**config.mk**
```make
export PLATFORM = ihp-sg13g2
export DESIGN_NAME = bt_encoder_tx
export DESIGN_NICKNAME = d
export VERILOG_FILES = /design/src/rtl/bt_encoder_tx.sv
export SDC_FILE = /design/constraint.sdc
export NUM_CORES = 1
export LEC_CHECK = 0
export BUFFER_PORTS_ARGS = -buffer_cell sg13g2_buf_2
export CORE_MARGIN = 25
export CORE_UTILIZATION = 55
export DETAILED_ROUTE_END_ITERATION = 8
export PLACE_DENSITY = 0.84
export SLEW_MARGIN = 20
export SYNTH_ARGS = -nofsm -noshare
export SYNTH_HDL_FRONTEND = slang
export SYNTH_SLANG_ARGS = --single-unit
```
**constraint.sdc**
```tcl
create_clock -name clk -period 3.1 [get_ports clk]
set_clock_uncertainty 0.05 [all_clocks]
set_input_delay 0.465 -clock clk [delete_from_list [all_inputs] [get_ports clk]]
set_output_delay 0.465 -clock clk [all_outputs]
set_load 0.01 [all_outputs]
```
**src/rtl/bt_encoder_tx.sv**
```systemverilog
// Bluetooth HID return path: paint events are queued in a small FIFO, framed and sent 8N1 on tx.
// Build option: define CHECKSUM_EN to append an XOR checksum byte (B1^B2^B3) to every frame.
module bt_encoder_tx #(
    parameter int         CLK_FREQ   = 50000000,
    parameter int         BAUD_RATE  = 9600,
    parameter int         FIFO_DEPTH = 4,
    parameter logic [7:0] SYNC_BYTE  = 8'hAA
) (
    input  logic       clk,
    input  logic       reset,
    input  logic [2:0] in_cmd,
    input  logic [5:0] in_x,
    input  logic [5:0] in_y,
    input  logic       in_valid,
    output logic       in_ready,
    output logic       tx,
    output logic       busy,
    output logic       frame_done,
    output logic       drop_flag
);

    localparam int CLKS_PER_BIT = CLK_FREQ / BAUD_RATE;
    localparam int CW = (CLKS_PER_BIT > 1) ? $clog2(CLKS_PER_BIT) : 1;
    localparam int AW = (FIFO_DEPTH > 1) ? $clog2(FIFO_DEPTH) : 1;
`ifdef CHECKSUM_EN
    localparam logic [2:0] LAST = 3'd4;
`else
    localparam logic [2:0] LAST = 3'd3;
`endif
    localparam logic [CW-1:0] BIT_END  = CW'(CLKS_PER_BIT - 1);
    localparam logic [AW:0]   FULL_CNT = (AW+1)'(FIFO_DEPTH);
    localparam logic [AW:0]   ZERO_CNT = (AW+1)'(0);

    typedef enum logic [1:0] {
        IDLE  = 2'd0,
        START = 2'd1,
        DATA  = 2'd2,
        STOP  = 2'd3
    } state_t;

`ifdef CHECKSUM_EN
    function automatic logic [7:0] checksum(input logic [7:0] b1, input logic [7:0] b2,
                                            input logic [7:0] b3);
        return b1 ^ b2 ^ b3;
    endfunction
`endif

    // Event word layout is {cmd, x, y}; index 0 and anything unused map to the sync byte.
    function automatic logic [7:0] frame_byte(input logic [14:0] evt, input logic [2:0] idx);
        logic [7:0] b;
        case (idx)
            3'd1:    b = {5'b00000, evt[14:12]};
            3'd2:    b = {2'b00, evt[11:6]};
            3'd3:    b = {2'b00, evt[5:0]};
`ifdef CHECKSUM_EN
            3'd4:    b = checksum({5'b00000, evt[14:12]}, {2'b00, evt[11:6]}, {2'b00, evt[5:0]});
`endif
            default: b = SYNC_BYTE;
        endcase
        return b;
    endfunction

    logic [14:0]   mem_r [FIFO_DEPTH];
    logic [AW-1:0] wr_ptr_r, rd_ptr_r;
    logic [AW:0]   count_r, count_s;
    logic          push_s, pop_s;

    state_t        state_r, state_s;
    logic [CW-1:0] cnt_r, cnt_s;
    logic [2:0]    bit_idx_r, bit_idx_s;
    logic [2:0]    byte_idx_r, byte_idx_s;
    logic [7:0]    shift_r, shift_s;
    logic [14:0]   evt_r, evt_s;
    logic          done_s, tx_s, bit_end_s, fifo_avail_s;

    logic          tx_r, in_ready_r, busy_r, frame_done_r, drop_r;

    assign push_s       = in_valid & in_ready_r;
    assign fifo_avail_s = (count_r != ZERO_CNT);
    assign bit_end_s    = (cnt_r == BIT_END);

    // FIFO occupancy for the next cycle; a refused push never reaches this logic.
    always_comb begin
        count_s = count_r;
        if (push_s && !pop_s) begin
            count_s = count_r + (AW+1)'(1);
        end else if (!push_s && pop_s) begin
            count_s = count_r - (AW+1)'(1);
        end else begin
            count_s = count_r;
        end
    end

    // FIFO storage write port.
    always_ff @(posedge clk) begin
        if (push_s) begin
            mem_r[wr_ptr_r] <= {in_cmd, in_x, in_y};
        end
    end

    // Framing FSM: next state, bit/byte counters and the serial level for the next cycle.
    always_comb begin
        state_s    = state_r;
        cnt_s      = cnt_r;
        bit_idx_s  = bit_idx_r;
        byte_idx_s = byte_idx_r;
        shift_s    = shift_r;
        evt_s      = evt_r;
        pop_s      = 1'b0;
        done_s     = 1'b0;
        tx_s       = 1'b1;
        case (state_r)
            IDLE: begin
                tx_s = 1'b1;
                if (fifo_avail_s) begin
                    pop_s      = 1'b1;
                    evt_s      = mem_r[rd_ptr_r];
                    byte_idx_s = 3'd0;
                    shift_s    = SYNC_BYTE;
                    cnt_s      = '0;
                    state_s    = START;
                end else begin
                    state_s = IDLE;
                end
            end
            START: begin
                tx_s = 1'b0;
                if (bit_end_s) begin
                    cnt_s     = '0;
                    bit_idx_s = 3'd0;
                    state_s   = DATA;
                end else begin
                    cnt_s = cnt_r + CW'(1);
                end
            end
            DATA: begin
                tx_s = shift_r[0];
                if (bit_end_s) begin
                    cnt_s   = '0;
                    shift_s = {1'b0, shift_r[7:1]};
                    if (bit_idx_r == 3'd7) begin
                        state_s = STOP;
                    end else begin
                        bit_idx_s = bit_idx_r + 3'd1;
                    end
                end else begin
                    cnt_s = cnt_r + CW'(1);
                end
            end
            STOP: begin
                tx_s = 1'b1;
                if (bit_end_s) begin
                    cnt_s = '0;
                    if (byte_idx_r == LAST) begin
                        done_s = 1'b1;
                        // Chain straight into the next frame so no idle bit appears between frames.
                        if (fifo_avail_s) begin
                            pop_s      = 1'b1;
                            evt_s      = mem_r[rd_ptr_r];
                            byte_idx_s = 3'd0;
                            shift_s    = SYNC_BYTE;
                            state_s    = START;
                        end else begin
                            state_s = IDLE;
                        end
                    end else begin
                        byte_idx_s = byte_idx_r + 3'd1;
                        shift_s    = frame_byte(evt_r, byte_idx_r + 3'd1);
                        state_s    = START;
                    end
                end else begin
                    cnt_s = cnt_r + CW'(1);
                end
            end
            default: begin
                state_s = IDLE;
            end
        endcase
    end

    // State, FIFO pointers and registered outputs.
    always_ff @(posedge clk) begin
        if (reset) begin
            state_r      <= IDLE;
            cnt_r        <= '0;
            bit_idx_r    <= 3'd0;
            byte_idx_r   <= 3'd0;
            shift_r      <= 8'h00;
            evt_r        <= 15'h0000;
            wr_ptr_r     <= '0;
            rd_ptr_r     <= '0;
            count_r      <= ZERO_CNT;
            tx_r         <= 1'b1;
            in_ready_r   <= 1'b1;
            busy_r       <= 1'b0;
            frame_done_r <= 1'b0;
            drop_r       <= 1'b0;
        end else begin
            state_r      <= state_s;
            cnt_r        <= cnt_s;
            bit_idx_r    <= bit_idx_s;
            byte_idx_r   <= byte_idx_s;
            shift_r      <= shift_s;
            evt_r        <= evt_s;
            wr_ptr_r     <= push_s ? wr_ptr_r + AW'(1) : wr_ptr_r;
            rd_ptr_r     <= pop_s ? rd_ptr_r + AW'(1) : rd_ptr_r;
            count_r      <= count_s;
            tx_r         <= tx_s;
            in_ready_r   <= (count_s != FULL_CNT);
            busy_r       <= fifo_avail_s || (state_r != IDLE);
            frame_done_r <= done_s;
            drop_r       <= drop_r | (in_valid & ~in_ready_r);
        end
    end

    assign tx         = tx_r;
    assign in_ready   = in_ready_r;
    assign busy       = busy_r;
    assign frame_done = frame_done_r;
    assign drop_flag  = drop_r;

endmodule
```
# After elaboration in Yosys (flattened, before gate mapping)
# Memory sizes are Yosys's and may differ from the RTL's. A register that Yosys moved wholly into a read port is not among the register bits.
# Cells that the tools add are included.
# W data, S select, Z words.
# totals
inputBits,18
mem_count,1
ram_bits,60
register_bits,56
word_cells,104
# memory_table
name,depth,word_bits,read_ports,rd_clocked_by_memory_dff,wr,line,rtl
mem_r,4,15,1,1,1,63,logic [14:0] mem_r [FIFO_DEPTH];
# op_classes
n_addsub,7
muxes,40
n_bitwise,6
reduce_logical,19
n_eq_ne,17
# op_table
cell,n
$pmux W8 S3,2
$mux W15,3
$mux W8,4
$pmux W15 S2,1
$mux W13,2
$pmux W13 S2,1
$mux W3,8
$mux W2,7
$ne A2 B2 Y1 const B,7
$add A13 B1 Y13 const B,1
$eq A13 B13 Y1 const B,1
$pmux W3 S2,2
$add A3 B1 Y3 const B,3
$eq A3 B2 Y1 const B,3
$pmux W2 S4,1
$reduce_and A4 Y1,2
$mux W1,7
$reduce_and A3 Y1,2
$reduce_bool A2 Y1,3
$reduce_bool A3 Y1,2
$reduce_or A3 Y1,2
$add A2 B1 Y2 const B,2
$eq A2 B2 Y1 const B,2
$eq A3 B1 Y1 const B,1
other kinds (15),20

# Longest topological paths before layout
# Gate-level depths: netlist of the first run.
# depth
depth_word,9
depth_mapped,10

# Least setup slack after synthesis of the first run
# OpenSTA, ideal clock, no wires.
# synth_path
kind,in2reg
start,in in_valid
end,mem mem_r[1][10]
setup_slack_ns,1.652
n_path_buf,2
t_required_ns,2.928
cell_stages,6
arrival_ns,1.276
setup_ns,0.122
path_cell_list,and2_1 -> buf_1 -> nand2_1 -> nor2_2 -> buf_2 -> mux2_1
# synth_between
elab_chain_len,3
# synth_lines
item,line,rtl
start: declaration,14,"input logic in_valid,"
$and A1 B1 Y1,78,assign push_s = in_valid & in_ready_r;
$mux W1,96,if (push_s) begin
$mux W1 (not written as such),97,"mem_r[wr_ptr_r] <= {in_cmd, in_x, in_y};"
end: declaration,63,
# No other way between the ends.

==> qor.log, run 1 <==
[timing] actual slew at the worst max-slew pin 0.485 ns
[routing] WL Metal2 9.90 mm
[yosys] cell types with the highest counts after synthesis dfrbpq_1, mux2_1, nor2_1
[layout] Final Instance Area 0.0131 sq mm
[cts] CTS H-tree lvls 5
[cts] TritonCTS Buffers 49
[yosys] share of the synthesized area in the top cell type 54.0%
[yosys] cell taking the most area after synthesis dfrbpq_1
[routing] length of routed Metal3 wiring 7.17 mm
[place] number of port buffers 22
[die] initial cell density of the core 56.7%
[routing] number of vias in the routed layout 4241
[cts] total number of clock tree sinks 118
[routing] Iter 0 DRT Violations 308
[routing] average wire length per cell after detail routing 25.3 microns
[grt] gr usage total 6.87%
[cts] Setup Buffers After CTS 0
[die] core box area 0.0189 sq mm
[layout] count of fill cells added during filler insertion 792
[yosys] Synth Instances 518
[place] final weighted congestion in routability-driven placement 0.464
[layout] Util after Layout 69.3%
[run_status] violations in the final reports fanout limit
[run_status] status complete, but fails checks
[timing] Final Critical Period 1.83 ns
[critical_path] required time of the critical path 3.26 ns
[routing] DR pass1 iterations 4
[die] Tap Cells 0
[routing] number of nets with antenna violations after routing 0
[yosys] register bit total from synthesis 118
[yosys] Cell Area, Synth 0.0107 sq mm
[pwr] Power, Total 5.70 mW
[pwr] largest voltage drop on the vdd net 4.19 mV
[cts] maximum clock path buffer count 3
[job] max-cap violations 0
[yosys] cells taking the most area after synthesis dfrbpq_1, mux2_1, mux4_1, nor2_1, a21oi_1
[place] placed instance area 0.0115 sq mm
[timing] hold violation total from the final report 0
[cts] post-CTS clock slew at the launch and capture registers of the worst setup and hold paths 0.02 ns
[cts] clock root cell buf_8
[critical_path] CP endpoint kind flop
[cts] CTS Hold Buffers Added 0
[die] die width 189 microns
[die] floorplan die area 0.0359 sq mm
[die] die height 189 microns
[timing] period utilisation layout 59.2%
[timing] worst hold margin 0.231 ns
[die] number of placement rows 36
[layout] NumNets Final 719
[grt] Remaining Overflow, GRT 0
[yosys] count of unique library cells instantiated by Yosys 37
[timing] endpoints failing setup 0
[yosys] average footprint of a synthesized cell 20.7 sq um
[cts] CTS-repair resized insts 0
[routing] DRC viols 0
[min_path] hold crit path type reg -> reg
[yosys] number of warnings issued by yosys 1
[yosys] cell with the most instances after synthesis dfrbpq_1
[critical_path] endpoint arrival time on the critical path 2.00 ns
[timing] headroom to the max-slew limit 80.7%
[place] number of cells after detailed placement 650
[cts] clock insertion delay at the later pin of the skew report 0.36 ns
[grt] first-pass GRT wire length 28.7 mm
[critical_path] critical path type reg -> reg
[die] top-level I/O count 23
[pwr] reported leakage power 466 nW
[grt] maximum number of pins on one net before global-route repair 17
[yosys] most frequently used flop master after synthesis dfrbpq_1
[cts] clock tree from TritonCTS built
[place] pre-CTS WS 1.28 ns
[layout] count of antenna diodes in the layout 0
[timing] setup repair after global routing missed its margin false
[yosys] sequential element share of the synthesized area 54.0%
[critical_path] Max FO, Critical Path 8
[layout] Area growth syn-to-layout 22.2%
[routing] WL final 17.9 mm
[timing] Setup TNS 0 ns
[place] DPL Wire Length 12.2 mm
[layout] share of cells above drive strength 1 15.8%
[grt] initial antenna violation count 0
[pwr] power density normalized to cell area 436 mW/mm^2
[timing] post-layout worst setup margin 1.27 ns
[layout] number of non-filler instances in the completed layout 709
[timing] pins over their fanout limit 1
[timing] FMAX 0.545 GHz
[grt] vias in the first global route 4447
[routing] Metal4 Wirelength 835 microns
[critical_path] Setup crit start kind flop
[routing] vias per std cell 5.98
[timing] number of pins with negative max-slew slack in the final report 0
where the power goes:
group | switching [mW] | total [mW] | internal (mW)
sequential | 0.167 | 2.72 | 2.56
combinational | 0.397 | 0.837 | 0.440
clock | 0.605 | 2.14 | 1.54
total | 1.17 | 5.70 | 4.53
layout make-up:
cell class,count,area [sq um],area share (%)
tie,118,856,6.55
clock inverter,10,54.4,0.416
timing repair buffer,52,417,3.19
inverter,13,70.8,0.541
multi-input combinational,349,4390,33.6
sequential,118,5780,44.2
clock buffer,49,1500,11.5
worst paths after layout:
kind | from | end | slack [ns] | cells past startpoint
worst min-delay path | drop_flag$_SDFF_PP0_ | drop_flag$_SDFF_PP0_ | 0.23 | 2
worst max-delay path | cnt_r[0]$_SDFFE_PP0P_ | flop | 1.27 | 7
worst min register to register | drop_flag$_SDFF_PP0_ | drop_flag$_SDFF_PP0_ | 0.23 | 2
worst max register to register | cnt_r[0]$_SDFFE_PP0P_ | flop | 1.27 | 7
layer usage:
| layer | global-route usage [%] | share of wire, % | vias up |
|---|---|---|---|
| Metal4 | 0.0617 | 4.7 | 0 |
| Metal1 | - | - | 2189 |
| Metal2 | 18.5 | 55 | 1922 |
| Metal5 | 0 | 0 | - |
| Metal3 | 9.89 | 40 | 130 |
flip-flops by register name, summed over array words and instances (netlist names), named ones only:
register,cells
bit_idx_r,3
in_ready,1
evt_r,15
busy,1
count_r,3
byte_idx_r,3
rd_ptr_r,2
wr_ptr_r,2
mem_r,60
frame_done,1
state_r,2
drop_flag,1
shift_r,8
cnt_r,13
tx,1
kinds of logic (layout without fill, tap and decap cells):
family                 after synthesis  count (layout)  synth area share [%]
AO/OA/AOI/OAI                       97              97                  9.56
XOR/XNOR                            12              12                  1.63
buffers and inverters               50             124                  4.83
flip-flops                         118             118                  54.0
multiplexers                        77              77                  15.9
other                                1             118                0.0678
AND/OR/NAND/NOR                    163             163                  14.0
cell usage in the layout (no fill, tap or decap), types with 5 or more instances in the layout:
cell	synthesis	layout
inv_1	13	23
buf_16	2	16
nor2_1	47	47
buf_8	3	33
o21ai_1	31	31
xnor2_1	9	9
nand3_1	9	9
mux4_1	15	15
a22oi_1	9	9
nand2_2	21	21
nand3b_1	7	7
nand2b_1	5	5
mux2_1	62	62
nor2b_1	7	7
nor3_1	14	14
a21o_1	8	8
a221oi_1	7	7
a21oi_1	31	31
a21oi_2	10	10
tiehi	1	118
buf_1	21	30
dfrbpq_1	118	118
buf_2	5	22
nand2_1	28	28
and2_1	6	6
worst max-delay path: stages (launching register included):
cell and delay, ns:
dfrbpq_1 0.23, nand3_1 0.24, nor3_2 0.24, and4_1 0.30, a21o_2 0.17, buf_1 0.21
nand3b_1 0.12, a21oi_1 0.13
Power figures use the tool's default switching activity.
==> run 2: changes to the inputs <==
clock period = 1.8 ns   (was 3.1 ns; I/O delays follow)
==> qor.log, run 2 (same netlist as run 1, synthesis figures left out) <==
[cts] clock root cell buf_8
[timing] hold violation total from the final report 0 [unchanged]
[timing] Setup TNS 0 ns [unchanged]
[timing] number of pins with negative max-slew slack in the final report 0 [unchanged]
[layout] register with the most flip-flops mem_r
[layout] share of cells above drive strength 1 16.7% [+0.92 points]
[grt] vias in the first global route 4421 [-0.58%]
[timing] pins over their fanout limit 1 [unchanged]
[pwr] reported leakage power 466 nW [about the same]
[min_path] hold crit path type in -> reg
[cts] clock insertion delay at the later pin of the skew report 0.37 ns [about the same]
[run_status] violations in the final reports fanout limit
[layout] most used cells in the layout excluding fill and tap cells dfrbpq_1, tiehi, mux2_1
[die] Tap Cells 0 [unchanged]
[cts] total number of clock tree sinks 118 [unchanged]
[routing] WL final 18.2 mm [+1.4%]
[cts] Setup Buffers After CTS 0 [unchanged]
[pwr] largest voltage drop on the vdd net 10.4 mV [+150%]
[place] number of port buffers 22 [unchanged]
[cts] maximum clock path buffer count 3 [unchanged]
[grt] Remaining Overflow, GRT 0 [unchanged]
[routing] DRC viols 0 [unchanged]
[timing] Final Critical Period 1.54 ns [-0.298 ns]
[timing] FMAX 0.651 GHz [+19%]
[layout] count of fill cells added during filler insertion 761 [-3.9%]
[timing] setup repair after global routing missed its margin false
[layout] Util after Layout 69.9% [+0.58 points]
[die] initial cell density of the core 56.7% [unchanged]
[die] core box area 0.0189 sq mm [unchanged]
[grt] maximum number of pins on one net before global-route repair 17 [unchanged]
[routing] Iter 0 DRT Violations 312 [+1.3%]
[die] top-level I/O count 23 [unchanged]
[die] number of placement rows 36 [unchanged]
[die] die width 189 microns [unchanged]
[critical_path] required time of the critical path 1.99 ns [-1.27 ns]
[critical_path] Setup crit start kind flop
[pwr] power density normalized to cell area 748 mW/mm^2 [+71%]
[cts] post-CTS clock slew at the launch and capture registers of the worst setup and hold paths 0.02 ns [about the same]
[routing] number of nets with antenna violations after routing 0 [unchanged]
[critical_path] CP endpoint kind flop
[cts] TritonCTS Buffers 49 [unchanged]
[die] die height 189 microns [unchanged]
[critical_path] endpoint arrival time on the critical path 1.73 ns [-0.27 ns]
[grt] first-pass GRT wire length 28.9 mm [+0.68%]
[run_status] status complete, but fails checks
[routing] vias per std cell 5.98 [about the same]
[grt] initial antenna violation count 0 [unchanged]
[layout] count of antenna diodes in the layout 0 [unchanged]
[cts] CTS-repair resized insts 0 [unchanged]
[cts] CTS H-tree lvls 5 [unchanged]
[timing] headroom to the max-slew limit 84.4% [+3.7 points]
[timing] period utilisation layout 85.4% [+26 points]
[routing] number of vias in the routed layout 4293 [+1.2%]
[layout] Largest register FFs 60 [unchanged]
[routing] DR pass1 iterations 4 [unchanged]
[die] floorplan die area 0.0359 sq mm [unchanged]
[job] max-cap violations 0 [unchanged]
[routing] average wire length per cell after detail routing 25.3 microns [+0.15%]
[grt] gr usage total 6.93% [+0.065 points]
[layout] registers with the most flip-flops mem_r: 60 flops, evt_r: 15 flops, cnt_r: 13 flops
[critical_path] critical path type reg -> reg
[timing] endpoints failing setup 0 [unchanged]
[layout] combined area of the multi-input logic cells 0.00439 sq mm [unchanged]
[place] final weighted congestion in routability-driven placement 0.464 [-0.11%]
[layout] NumNets Final 728 [+1.3%]
[timing] actual slew at the worst max-slew pin 0.391 ns [-0.0937 ns]
[critical_path] Max FO, Critical Path 8 [unchanged]
[place] DPL Wire Length 12.3 mm [+1.2%]
[cts] clock tree from TritonCTS built
[layout] Area growth syn-to-layout 23.2%
[layout] FF/Latch Area 0.00578 sq mm [unchanged]
[run 2: cell count changes in the layout (fill, tap and decap cells not counted), sizes merged]
cell,delta
buf,+8
dlygate4sd3,+1
[run 2: cell type report]
cell class	instances	area share (%)
Sequential cell	118	43.8
Multi-Input combinational cell	349	33.3
Clock buffer	49	11.4
Tie cell	118	6.49
Timing Repair Buffer	61	3.99
Inverter	13	0.537
Clock inverter	10	0.413
[run 2: power by group]
| group | switching (mW) | internal, mW |
|---|---|---|
| registers | 0.300 | 4.40 |
| clock network | 1.06 | 2.65 |
| logic | 0.681 | 0.769 |
| total | 2.04 | 7.82 |
[run 2: path summary, 6_finish.rpt]
check	from	end	slack (ns)	depth (start not counted)
worst max-delay path	cnt_r[0]$_SDFFE_PP0P_	evt_r[3]$_SDFFE_PP0P_	0.26	7
worst min-delay path	in_valid	drop_flag$_SDFF_PP0_	0.05	3
worst max register to register	cnt_r[0]$_SDFFE_PP0P_	evt_r[3]$_SDFFE_PP0P_	0.26	7
worst min register to register	drop_flag$_SDFF_PP0_	drop_flag$_SDFF_PP0_	0.23	2
[run 2: repair_timing]
item,in CTS,in global routing
endpoints found under the setup margin,0,0
endpoints found under the hold margin,0,1
hold buffers,0,1
[run 2: metrics by stage]
stage	worst slack, ns	hold slack (ns)	cell area (sq um)	std cells	total power [mW]
2_1_floorplan	0.473	0.224	11500	635	5.89
3_3_place_gp	0.359	0.220	11600	658	6.04
3_5_place_dp	0.299	0.229	11600	658	6.12
4_1_cts	0.271	0.0258	13200	717	9.87
5_1_grt	0.112	-0.000173	13200	718	10.2
6_report	0.263	0.0466	13200	718	9.86
[run 2: critical path: stages (launching register included)]
cell      delay [ns]
dfrbpq_1        0.22
nand3_1         0.13
nor3_2          0.19
and4_1          0.28
a21o_2          0.18
buf_1           0.20
nand2_1         0.10
a21oi_1         0.07
[run 2: routing by layer]
layer   up-vias  global-route usage, %  wire (microns)
Metal1     2206                      -               -
Metal2     1967                   19.0           10600
Metal3      116                   9.64            6990
Metal4        4                  0.123             592
Metal5        -                      0               9
==> run 3: changes to the inputs <==
clock period = 1.5 ns   (was 1.8 ns; I/O delays follow)
==> qor.log, run 3 (same netlist as run 1, synthesis figures left out) <==
[min_path] beginning of the worst hold path in_valid
[critical_path] startpoint of the most critical setup path byte_idx_r[0]$_SDFFE_PP0P_
[min_path] hold crit path type in -> reg
[layout] Largest register FFs 60 [unchanged]
[die] floorplan die area 0.0359 sq mm [unchanged]
[cts] TritonCTS Buffers 49 [unchanged]
[job] max-cap violations 0 [unchanged]
[layout] share of cells above drive strength 1 17.4% [+0.70 points]
[die] initial cell density of the core 56.7% [unchanged]
[cts] total number of clock tree sinks 118 [unchanged]
[critical_path] Buf/Inv on CP 1 [unchanged]
[grt] initial antenna violation count 0 [unchanged]
[critical_path] Max FO, Critical Path 7 [-1]
[routing] average wire length per cell after detail routing 25.0 microns [-1.3%]
[grt] Metal4 Resource Use GR 0.0370% [-0.086 points]
[die] die width 189 microns [unchanged]
[routing] vias per std cell 5.96 [-0.24%]
[routing] length of routed Metal3 wiring 7.20 mm [+3.0%]
[critical_path] worst path cell trace and2_2 -> nor2b_1 -> and4_1 -> buf_2 -> nor3_1 -> a21o_1 -> nor3_1
[pwr] largest voltage drop on the vdd net 10.7 mV [+3.1%]
[pwr] sw frac 20.6% [-0.15 points]
[pwr] reported net switching power 2.44 mW [+20%]
[die] top-level I/O count 23 [unchanged]
[layout] most used cells in the layout excluding fill and tap cells tiehi, dfrbpq_1, mux2_1
[critical_path] cell type group with the largest total delay on the critical path simple AND/OR/NAND/NOR gates
[cts] clock insertion delay at the later pin of the skew report 0.36 ns [about the same]
[timing] period utilisation layout 91.9% [+6.6 points]
[cts] clock tree from TritonCTS built
[routing] DR pass1 iterations 4 [unchanged]
[layout] register with the most flip-flops mem_r
[routing] number of vias in the routed layout 4384 [+2.1%]
[routing] Iter 0 DRT Violations 292 [-6.4%]
[layout] Util after Layout 71.0% [+1.2 points]
[critical_path] Setup crit start kind flop
[routing] DRC viols 0 [unchanged]
[grt] Metal3 demand-to-capacity share in global routing 10.2% [+0.51 points]
[run_status] violations in the final reports fanout limit
[timing] endpoints failing setup 0 [unchanged]
[timing] headroom to the max-slew limit 88.8% [+4.4 points]
[cts] CTS H-tree lvls 5 [unchanged]
[critical_path] CP endpoint kind flop
[timing] Final Critical Period 1.38 ns [-0.158 ns]
[timing] hold violation total from the final report 0 [unchanged]
[timing] actual slew at the worst max-slew pin 0.281 ns [-0.111 ns]
[critical_path] register-to-register setup slack 0.12 ns [-0.14 ns]
[critical_path] Max stage delay cell, worst path dfrbpq_2
[critical_path] Largest stage delay, worst path 0.22 ns [-0.06 ns]
[timing] Setup TNS 0 ns [unchanged]
[grt] Remaining Overflow, GRT 0 [unchanged]
[run_status] status complete, but fails checks
[place] number of port buffers 22 [unchanged]
[die] core box area 0.0189 sq mm [unchanged]
[grt] gr usage total 7.07% [+0.14 points]
[routing] number of nets with antenna violations after routing 0 [unchanged]
[critical_path] worst r2r dst count_r[2]$_SDFF_PP0_
[min_path] number of cells traversed by the worst hold path 3 [unchanged]
[min_path] hold endpoint drop_flag$_SDFF_PP0_
[cts] maximum clock path buffer count 3 [unchanged]
[place] final weighted congestion in routability-driven placement 0.464 [about the same]
[routing] WL Metal2 10.6 mm [-0.20%]
[critical_path] r2r worst-path depth 7 [unchanged]
[grt] global-route Metal2 utilization 19.1% [+0.074 points]
[timing] pins over their fanout limit 1 [unchanged]
[die] die height 189 microns [unchanged]
[layout] Area growth syn-to-layout 25.3%
[routing] Metal4 Wirelength 575 microns [-2.9%]
[die] Tap Cells 0 [unchanged]
[cts] clock root cell buf_8
[layout] count of antenna diodes in the layout 0 [unchanged]
[critical_path] endpoint arrival time on the critical path 1.55 ns [-0.18 ns]
[critical_path] required time of the critical path 1.67 ns [-0.32 ns]
[timing] post-layout worst setup margin 0.121 ns [-0.142 ns]
[layout] registers with the most flip-flops mem_r: 60 flops, evt_r: 15 flops, cnt_r: 13 flops
[grt] Top Usage Layer GRT Metal2
[pwr] power density normalized to cell area 886 mW/mm^2 [+19%]
[place] pre-CTS WS 0.114 ns [-0.185 ns]
[critical_path] most used cell, CP nor3_1
[cts] post-CTS clock slew at the launch and capture registers of the worst setup and hold paths 0.02 ns [about the same]
[critical_path] critical register-to-register path startpoint byte_idx_r[0]$_SDFFE_PP0P_
[timing] worst hold margin 0.0174 ns [-0.0293 ns]
[pwr] Sequential Power Share 47.3% [-0.4 points]
[pwr] reported leakage power 454 nW [-2.6%]
[grt] vias in the first global route 4575 [+3.5%]
[routing] WL final 18.3 mm [+1.0%]
[die] number of placement rows 36 [unchanged]
[pwr] Internal Pwr Total 9.44 mW [+21%]
[layout] NumNets Final 745 [+2.3%]
[timing] FMAX 0.725 GHz [+11%]
[pwr] Logic pwr share 15.5% [+0.8 points]
[place] DPL Wire Length 12.9 mm [+5.1%]
[timing] number of pins with negative max-slew slack in the final report 0 [unchanged]
[grt] maximum number of pins on one net before global-route repair 17 [unchanged]
[layout] most common library cell in the layout ignoring fill and taps tiehi
[grt] first-pass GRT wire length 30.0 mm [+3.7%]
[critical_path] critical path type reg -> reg
[timing] setup repair after global routing missed its margin false
[pwr] Power, Total 11.9 mW [+20%]
[pwr] clock network fraction of total power 37.2% [-0.4 points]
-- run 3: cell types whose count changed in the layout (fill, tap and decap cells not counted), moves of 2 or more --
cell,change
buf_8,+3
dlygate4sd3_1,+3
buf_4,+2
dfrbpq_2,+2
buf_1,+10
dfrbpq_1,-2
-- run 3: final cells by class --
cell class | count | area, sq um
sequential | 118 | 5780
fill | 773 | 5470
multi-input combinational | 349 | 4400
clock buffer | 49 | 1500
tie | 118 | 856
timing repair buffer | 78 | 738
inverter | 13 | 70.8
clock inverter | 10 | 54.4
-- run 3: through the flow --
step / cell area, sq um / cells
after floorplan: 11500 / 635
after global placement: 11800 / 670
after detailed placement: 11800 / 670
after CTS: 13300 / 730
after global routing: 13400 / 735
final: 13400 / 735
-- run 3: routing by layer --
metal   share of wire (%)  vias to the layer above
Metal1                  -                     2250
Metal2                 58                     2015
Metal3                 39                      117
Metal4                3.1                        2
Metal5               0.11                        -
-- run 3: worst min-delay path: cells and delay by family --
kind,cells,cell delay (ns)
buf+inv,1,0.07
compound gates,1,0.07
simple gates,1,0.03
-- run 3: worst max-delay path by stage --
stage | to | slack (ns) | depth (start not counted)
after floorplan | evt_r[10]$_SDFFE_PP0P_ | 0.17 | 10
after global placement | count_r[1]$_SDFF_PP0_ | 0.17 | 7
after detailed placement | count_r[2]$_SDFF_PP0_ | 0.11 | 7
after CTS | count_r[2]$_SDFF_PP0_ | 0.06 | 7
after global routing | count_r[2]$_SDFF_PP0_ | 0.0001 | 7
final | count_r[2]$_SDFF_PP0_ | 0.12 | 7
-- run 3: what timing repair did --
item / in CTS / in global routing
setup buffers: 0 / 2
hold endpoints to repair: 1 / 3
gates resized for setup: 0 / 5
hold buffers: 1 / 3
setup endpoints to repair: 0 / 10
-- run 3: power by group through the flow --
stage | combinational (mW) | clock, mW | sequential, mW
global route | 2.00 | 4.64 | 5.68
floorplan | 1.59 | 0 | 5.48
detailed placement | 1.79 | 0 | 5.64
finish | 1.84 | 4.42 | 5.61
CTS | 1.83 | 4.45 | 5.62
global placement | 1.74 | 0 | 5.60
